### src/rtl/axi4_pkg.sv
// Shared AXI4 read-arbiter types and constants.
// Optional build macro: AXI4_RD_ARB_FIXED_PRIO_EN (fixed priority instead of round-robin).
package axi4_pkg;

    // Arbiter FSM: wait for a request, present AR, stream R beats.
    typedef enum logic [1:0] {
        IDLE = 2'd0,
        ADDR = 2'd1,
        DATA = 2'd2
    } arb_state_e;

    localparam logic [1:0] AXI_BURST_FIXED = 2'b00;
    localparam logic [1:0] AXI_BURST_INCR  = 2'b01;
    localparam logic [1:0] AXI_BURST_WRAP  = 2'b10;

    localparam logic [1:0] AXI_RESP_OKAY   = 2'b00;
    localparam logic [1:0] AXI_RESP_SLVERR = 2'b10;

    // Next round-robin start position after requester idx was served.
    function automatic int rr_next(input int idx, input int n);
        return (idx + 1 >= n) ? 0 : idx + 1;
    endfunction

endpackage

### src/rtl/axi4_rr_pick.sv
// Combinational N-way rotating-priority picker.
// The search starts at ptr and wraps; the first requesting index wins.
// With AXI4_RD_ARB_FIXED_PRIO_EN defined the start is always index 0.
module axi4_rr_pick #(
    parameter int N  = 2,
    parameter int IW = $clog2(N)
) (
    input  logic [N-1:0]  req,
    input  logic [IW-1:0] ptr,
    output logic [N-1:0]  grant_onehot,
    output logic [IW-1:0] grant_idx,
    output logic          grant_valid
);

    logic [IW-1:0] ptr_eff;
    logic [IW-1:0] rot_idx [N];

`ifdef AXI4_RD_ARB_FIXED_PRIO_EN
    logic unused_ptr;
    assign unused_ptr = ^ptr;
    assign ptr_eff    = '0;
`else
    assign ptr_eff = ptr;
`endif

    // rot_idx[k] is the requester examined at search position k.
    genvar gi;
    generate
        for (gi = 0; gi < N; gi++) begin : g_rot
            assign rot_idx[gi]      = IW'((int'(ptr_eff) + gi) % N);
            assign grant_onehot[gi] = grant_valid && (grant_idx == IW'(gi));
        end
    endgenerate

    // First requester found along the rotated search order wins.
    always_comb begin
        grant_valid = 1'b0;
        grant_idx   = '0;
        for (int i = 0; i < N; i++) begin
            if (!grant_valid && req[rot_idx[i]]) begin
                grant_valid = 1'b1;
                grant_idx   = rot_idx[i];
            end
        end
    end

endmodule

### src/rtl/axi4_rd_arbiter.sv
// Shares one AXI4 read master port between N requesters, one burst at a time.
// A granted burst owns the port from its AR handshake until the RLAST beat.
// Build macro AXI4_RD_ARB_FIXED_PRIO_EN selects fixed priority (lowest index wins);
// the default build arbitrates round-robin.
module axi4_rd_arbiter
    import axi4_pkg::*;
#(
    parameter int N  = 2,
    parameter int AW = 32,
    parameter int DW = 32
) (
    input  logic                 clock,
    input  logic                 reset,
    input  logic [N-1:0]         req_arvalid,
    input  logic [N*AW-1:0]      req_araddr,
    input  logic [N*8-1:0]       req_arlen,
    input  logic [N*3-1:0]       req_arsize,
    input  logic [N*2-1:0]       req_arburst,
    output logic [N-1:0]         req_arready,
    output logic [N-1:0]         req_rvalid,
    output logic [DW-1:0]        req_rdata,
    output logic [1:0]           req_rresp,
    output logic                 req_rlast,
    input  logic [N-1:0]         req_rready,
    output logic                 m_arvalid,
    output logic [AW-1:0]        m_araddr,
    output logic [7:0]           m_arlen,
    output logic [2:0]           m_arsize,
    output logic [1:0]           m_arburst,
    input  logic                 m_arready,
    input  logic                 m_rvalid,
    input  logic [DW-1:0]        m_rdata,
    input  logic [1:0]           m_rresp,
    input  logic                 m_rlast,
    output logic                 m_rready,
    output logic [$clog2(N)-1:0] grant,
    output logic                 busy,
    output logic                 len_err
);

    localparam int IW = $clog2(N);

    arb_state_e    state_reg, state_next;
    logic [IW-1:0] grant_reg;
    logic [IW-1:0] ptr_cur;
    logic [7:0]    cnt_reg;
    logic [AW-1:0] addr_reg;
    logic [7:0]    len_reg;
    logic [2:0]    size_reg;
    logic [1:0]    burst_reg;
    logic          busy_reg;

    logic [N-1:0]  pick_onehot;
    logic [IW-1:0] pick_idx;
    logic          pick_valid;
    logic          ar_accept;
    logic          r_beat;

    logic [AW-1:0] addr_arr  [N];
    logic [7:0]    len_arr   [N];
    logic [2:0]    size_arr  [N];
    logic [1:0]    burst_arr [N];

    // Split the flattened per-requester AR buses into indexable arrays.
    genvar gi;
    generate
        for (gi = 0; gi < N; gi++) begin : g_unpack
            assign addr_arr[gi]  = req_araddr[gi*AW +: AW];
            assign len_arr[gi]   = req_arlen[gi*8 +: 8];
            assign size_arr[gi]  = req_arsize[gi*3 +: 3];
            assign burst_arr[gi] = req_arburst[gi*2 +: 2];
        end
    endgenerate

    axi4_rr_pick #(
        .N  (N),
        .IW (IW)
    ) u_pick (
        .req          (req_arvalid),
        .ptr          (ptr_cur),
        .grant_onehot (pick_onehot),
        .grant_idx    (pick_idx),
        .grant_valid  (pick_valid)
    );

`ifdef AXI4_RD_ARB_FIXED_PRIO_EN
    assign ptr_cur = '0;
`else
    logic [IW-1:0] ptr_reg;
    assign ptr_cur = ptr_reg;

    // Round-robin pointer moves past the owner once its burst completes.
    always_ff @(posedge clock) begin
        if (reset) begin
            ptr_reg <= '0;
        end else if (state_reg == DATA && r_beat && m_rlast) begin
            ptr_reg <= IW'(rr_next(int'(grant_reg), N));
        end
    end
`endif

    // Next-state logic plus all handshake steering and the length check.
    always_comb begin
        state_next  = state_reg;
        ar_accept   = 1'b0;
        r_beat      = 1'b0;
        req_arready = '0;
        req_rvalid  = '0;
        req_rdata   = '0;
        req_rresp   = '0;
        req_rlast   = 1'b0;
        m_arvalid   = 1'b0;
        m_rready    = 1'b0;
        len_err     = 1'b0;
        case (state_reg)
            IDLE: begin
                // Acceptance is suppressed while reset is held so no requester
                // sees an arready pulse for a grant that will be discarded.
                if (pick_valid && !reset) begin
                    ar_accept   = 1'b1;
                    req_arready = pick_onehot;
                    state_next  = ADDR;
                end
            end
            ADDR: begin
                m_arvalid = 1'b1;
                if (m_arready) begin
                    state_next = DATA;
                end
            end
            DATA: begin
                m_rready              = req_rready[grant_reg];
                req_rvalid[grant_reg] = m_rvalid;
                req_rdata             = m_rdata;
                req_rresp             = m_rresp;
                req_rlast             = m_rlast;
                r_beat                = m_rvalid && req_rready[grant_reg];
                if (r_beat) begin
                    if (m_rlast) begin
                        state_next = IDLE;
                        len_err    = (cnt_reg != len_reg);
                    end else begin
                        len_err    = (cnt_reg == len_reg);
                    end
                end
            end
            default: state_next = IDLE;
        endcase
    end

    // State, owner, latched AR fields, beat counter and registered busy flag.
    always_ff @(posedge clock) begin
        if (reset) begin
            state_reg <= IDLE;
            grant_reg <= '0;
            cnt_reg   <= '0;
            addr_reg  <= '0;
            len_reg   <= '0;
            size_reg  <= '0;
            burst_reg <= '0;
            busy_reg  <= 1'b0;
        end else begin
            state_reg <= state_next;
            busy_reg  <= (state_next != IDLE);
            if (ar_accept) begin
                grant_reg <= pick_idx;
                addr_reg  <= addr_arr[pick_idx];
                len_reg   <= len_arr[pick_idx];
                size_reg  <= size_arr[pick_idx];
                burst_reg <= burst_arr[pick_idx];
                cnt_reg   <= '0;
            end else if (r_beat) begin
                cnt_reg <= cnt_reg + 8'd1;
            end
        end
    end

    assign m_araddr  = addr_reg;
    assign m_arlen   = len_reg;
    assign m_arsize  = size_reg;
    assign m_arburst = burst_reg;
    assign grant     = grant_reg;
    assign busy      = busy_reg;

endmodule

### config.mk
export PLATFORM = asap7
export DESIGN_NAME = axi4_rd_arbiter
export DESIGN_NICKNAME = d
export VERILOG_FILES = /design/src/rtl/axi4_pkg.sv /design/src/rtl/axi4_rr_pick.sv /design/src/rtl/axi4_rd_arbiter.sv
export SDC_FILE = /design/constraint.sdc
export NUM_CORES = 1
export LEC_CHECK = 0
export BUFFER_PORTS_ARGS = -buffer_cell BUFx2_ASAP7_75t_R
export CORE_MARGIN = 1
export CORE_UTILIZATION = 42
export CORNER = BC
export CTS_CLUSTER_SIZE = 12
export DETAILED_ROUTE_END_ITERATION = 8
export MAX_ROUTING_LAYER = M5
export PLACE_DENSITY_LB_ADDON = 0.3
export SYNTH_ARGS = -nofsm -noshare
export SYNTH_HDL_FRONTEND = slang
export SYNTH_HIERARCHICAL = 1
export SYNTH_MINIMUM_KEEP_SIZE = 0
export SYNTH_SLANG_ARGS = --single-unit
### constraint.sdc
# times in ps, capacitances in fF
create_clock -name clock -period 170 [get_ports clock]
set_input_delay 34 -clock clock [delete_from_list [all_inputs] [get_ports clock]]
set_output_delay 34 -clock clock [all_outputs]
set_load 1 [all_outputs]
==> PnR_summary.wiki <==
{| class="wikitable"
! Metric !! Value
|-
| Netlist area before placement || between 50 and 60 um^2
|-
| Global-route track usage on M3 || 0.192
|-
| Clock tree from TritonCTS || done
|-
| Startpoint of the worst hold path || m_arready
|-
| Congestion Overflow GR || 0
|-
| Antenna diode count || 0
|-
| Placeable core region || roughly 120 um^2
|-
| Total count of max-transition violations in the final report || 0
|-
| Final net count || 831
|-
| Clock root cell || BUFx4
|-
| Async SR Flop Fraction || 0
|-
| Sequential group share of total power || 0.369
|-
| Buf+Inv Stages, Crit Path || 1
|-
| M4 routed wirelength || 162 um
|-
| Detail-routed via count per cell || about 6.3
|-
| Standard cell with the maximum stage delay on the critical path || DFFHQNx2
|-
| Min cycle time layout || between 200 and 250 ps
|-
| Cell variety after synth || 26
|-
| Drt total wl || 1.49 mm
|-
| Max-slew headroom at the worst pin || 0.597
|-
| Largest vdd supply drop || 9.49 mV
|-
| Detailed-routing wirelength on M2 || 514 um
|-
| Area of combinational cells with multiple inputs || 27.3 um^2
|-
| Reg2Reg Setup Slack || -32 ps
|-
| Setup violations, final || 95
|-
| Final ANT Viol Nets || 0
|-
| Flop and latch count out of synthesis || 58
|-
| Class of the most critical setup path || reg2out
|-
| Routed vias || 4890
|-
| GR Layer Usage M4 || 0.0498
|-
| Maximum clock skew at final layout || 2.31 ps
|-
| CP max stage delay || around 44 ps
|-
| Reg-to-Reg End || m_araddr[0]$_SDFFE_PP0P_
|-
| Sequential area share after synthesis || 0.330
|-
| Leading post-synthesis cells by instance count || INVx1 (98), DFFHQNx1 (58), NAND2x1 (47), AOI211x1 (45), OA211x2 (45)
|-
| Crit Reg-Reg Startpoint || state_reg[0]$_SDFF_PP0_
|-
| Violations in the final reports || negative setup slack
|-
| Sum of negative setup slack || -2465 ps
|-
| Reported max-cap violation count || 0
|-
| Main area contributors after synthesis || DFFHQNx1 (33%), AOI211x1 (15%), OA211x2 (10%)
|-
| Dpl ws || -24.7 ps
|-
| GRT Max-Usage Layer || M2
|-
| Cell type contributing the most total cell area after synthesis || DFFHQNx1
|-
| Warnings, synthesis || 33
|-
| Violation count after the first detailed-routing iteration || 112
|-
| Largest net degree at the start of global routing || 47
|-
| Cells on worst reg2reg path || 9
|-
| Share of power burned in the clock network || 0.275
|-
| Synthesized area per cell || 0.120 um^2
|-
| Data arrival time of the worst path || 209 ps
|-
| Die Y || 13.0 um
|-
| Internal power of the cells || 1220 uW
|-
| Clock sink count || 58
|-
| Maximum clock path buffer count || 2
|-
| Worst skew pair latency || 45 ps
|-
| Final RePlAce weighted congestion || 0.571
|-
| Total of hold buffers inserted after clock tree synthesis || 0
|-
| Kind of end point of the critical path || primary output
|-
| Most used standard cell by instance count after synthesis || INVx1
|-
| I/O pin total || 222
|-
| Wire length of the first global-routing pass || 2.18 mm
|-
| Post-detailed-route DRC marker count || 0
|-
| Top fanout value on the critical path || 2
|-
| Total iterations of the first detailed-routing run || 2
|-
| Fraction of layout instances using a drive strength above 1 || 0.560
|-
| Flip-flop count of the largest register after layout || 32
|-
| Net switching power of the design || around 470 uW
|-
| Worst-path clk slew || 15 ps
|-
| Top FF cell, synth || DFFHQNx1
|-
| Clock buffer count from CTS || 9
|-
| Comb power frac || 0.357
|-
| Number of cells on the worst hold path || 3
|-
| Kind of cell adding the most delay to the critical path || simple AND/OR/NAND/NOR gates
|-
| Slew of the pin with the lowest slew margin || roughly 130 ps
|-
| Post-detail-place hpwl || 1.05 mm
|-
| Power density relative to cell area || 21200 mW/mm^2
|-
| Unrepaired setup endpoints after global routing || true
|-
| Amount of wire on M3 after detailed routing || approximately 700 um
|-
| Horizontal die dimension || 13.0 um
|-
| Total power || 1690 uW
|-
| Area growth from synthesis to final layout || 55.8%
|-
| Deepest level of the CTS H-tree || 3
|-
| Via count of the first global-routing pass || approximately 4800
|-
| Final Hold Fails || 0
|-
| M2 layer usage reported by global route || 0.201
|-
| Crit path setup slack, layout || -72.7 ps
|-
| Achievable frequency || ~4100 MHz
|-
| Static leakage || 0.0530 uW
|-
| Hold slack || 9.76 ps
|-
| Sequence of cells on the critical path || XOR2x2, OR4x1, OR5x1, XNOR2x2, AND2x2, BUFx3
|-
| Net Count, Synth || 561
|-
| Worst hold path type || in2reg
|-
| Fraction of synthesized cell area taken by the top area cell type || 0.330
|-
| Outcome || finished with violations
|-
| Cell count after synthesis || 428
|-
| CP required || 136 ps
|-
| Switching power share of the total || 0.277
|-
| Period utilization || 1.43
|-
| Effective utilization at floorplan || 0.433
|-
| Sequential cell area || 16.9 um^2
|-
| Std-Cell Rows || 40
|-
| Endpoint of the worst hold-timing path || state_reg[0]$_SDFF_PP0_
|-
| Wire length per cell after detailed routing || approximately 1.9 um
|-
| Filler Cell Count || 592
|-
| Count of input and output buffers || 221
|-
| Total global routing track utilization || 0.130
|-
| Floorplan die area || 170 um^2
|-
| Kind of start point of the critical path || flip-flop
|}
power groups by stage:
stage                     clock, uW  combinational, uW  sequential (uW)
after floorplan                   0                275              639
after CTS                       469                557              623
after global placement            0                465              639
after global routing            485                629              626
after detailed placement          0                468              639
final                           464                603              623
layout make-up:
cell class	count	area share
repair buffers	294	0.335
clock buffers	15	0.0241
inverters	101	0.0569
well taps	80	0.0293
multi-input cells	234	0.342
flip-flops and latches	58	0.212
worst reg2reg max path, delay by kind of cell (launching register included):
family,cells,stage delay [ps]
DFF,1,44
and+or+nand+nor,1,14
buffers and inverters,6,93
AOI/OAI and AO/OA,2,38
cell families (layout without fill, tap and decap cells):
| group | Yosys count | in the layout | synth area share |
|---|---|---|---|
| flops | 58 | 58 | 0.330 |
| buf+inv | 136 | 410 | 0.139 |
| xor+xnor | 13 | 13 | 0.0407 |
| simple gates | 118 | 118 | 0.207 |
| compound gates | 103 | 103 | 0.283 |
how the worst max path moves through the flow:
stage	from	endpoint	cells past startpoint
2_1_floorplan	cnt_reg[2]$_SDFFE_PP0P_	len_err	5
3_3_place_gp	cnt_reg[1]$_SDFFE_PP0P_	len_err	6
3_5_place_dp	cnt_reg[1]$_SDFFE_PP0P_	len_err	6
4_1_cts	cnt_reg[1]$_SDFFE_PP0P_	len_err	6
5_1_grt	cnt_reg[5]$_SDFFE_PP0P_	len_err	6
6_report	cnt_reg[1]$_SDFFE_PP0P_	len_err	6
per-layer routing:
metal	part of all wire	vias to the layer above
M7	0	-
M6	0	0
M5	0.078	0
M4	0.11	145
M3	0.47	359
M2	0.34	2437
M1	-	1949
stage by stage:
step	area [um^2]	instances	utilization
3_5_place_dp	71.2	735	0.601
2_1_floorplan	51.3	428	-
6_report	79.8	782	0.674
5_1_grt	79.8	782	0.674
4_1_cts	77.1	767	0.652
3_3_place_gp	71.2	735	0.601
cell usage in the layout (no fill, tap or decap), types with 11 or more instances in the layout:
cell type,n
BUFx2,182
INVx1,97
BUFx3,73
DFFHQNx1,57
NAND2x1,47
OA211x2,45
AOI211x1,45
AND3x1,40
BUFx6f,26
XOR2x2,12
BUFx12f,12
BUFx4,11
repair_timing:
action | 4_1_cts | 5_1_grt
pin swaps | 7 | 16
gates cloned | 6 | 9
resized for setup | 73 | 42
setup buffers | 11 | 14
endpoints found under the setup margin | 59 | 90
No activity file was read; power rests on OpenSTA's default activity.
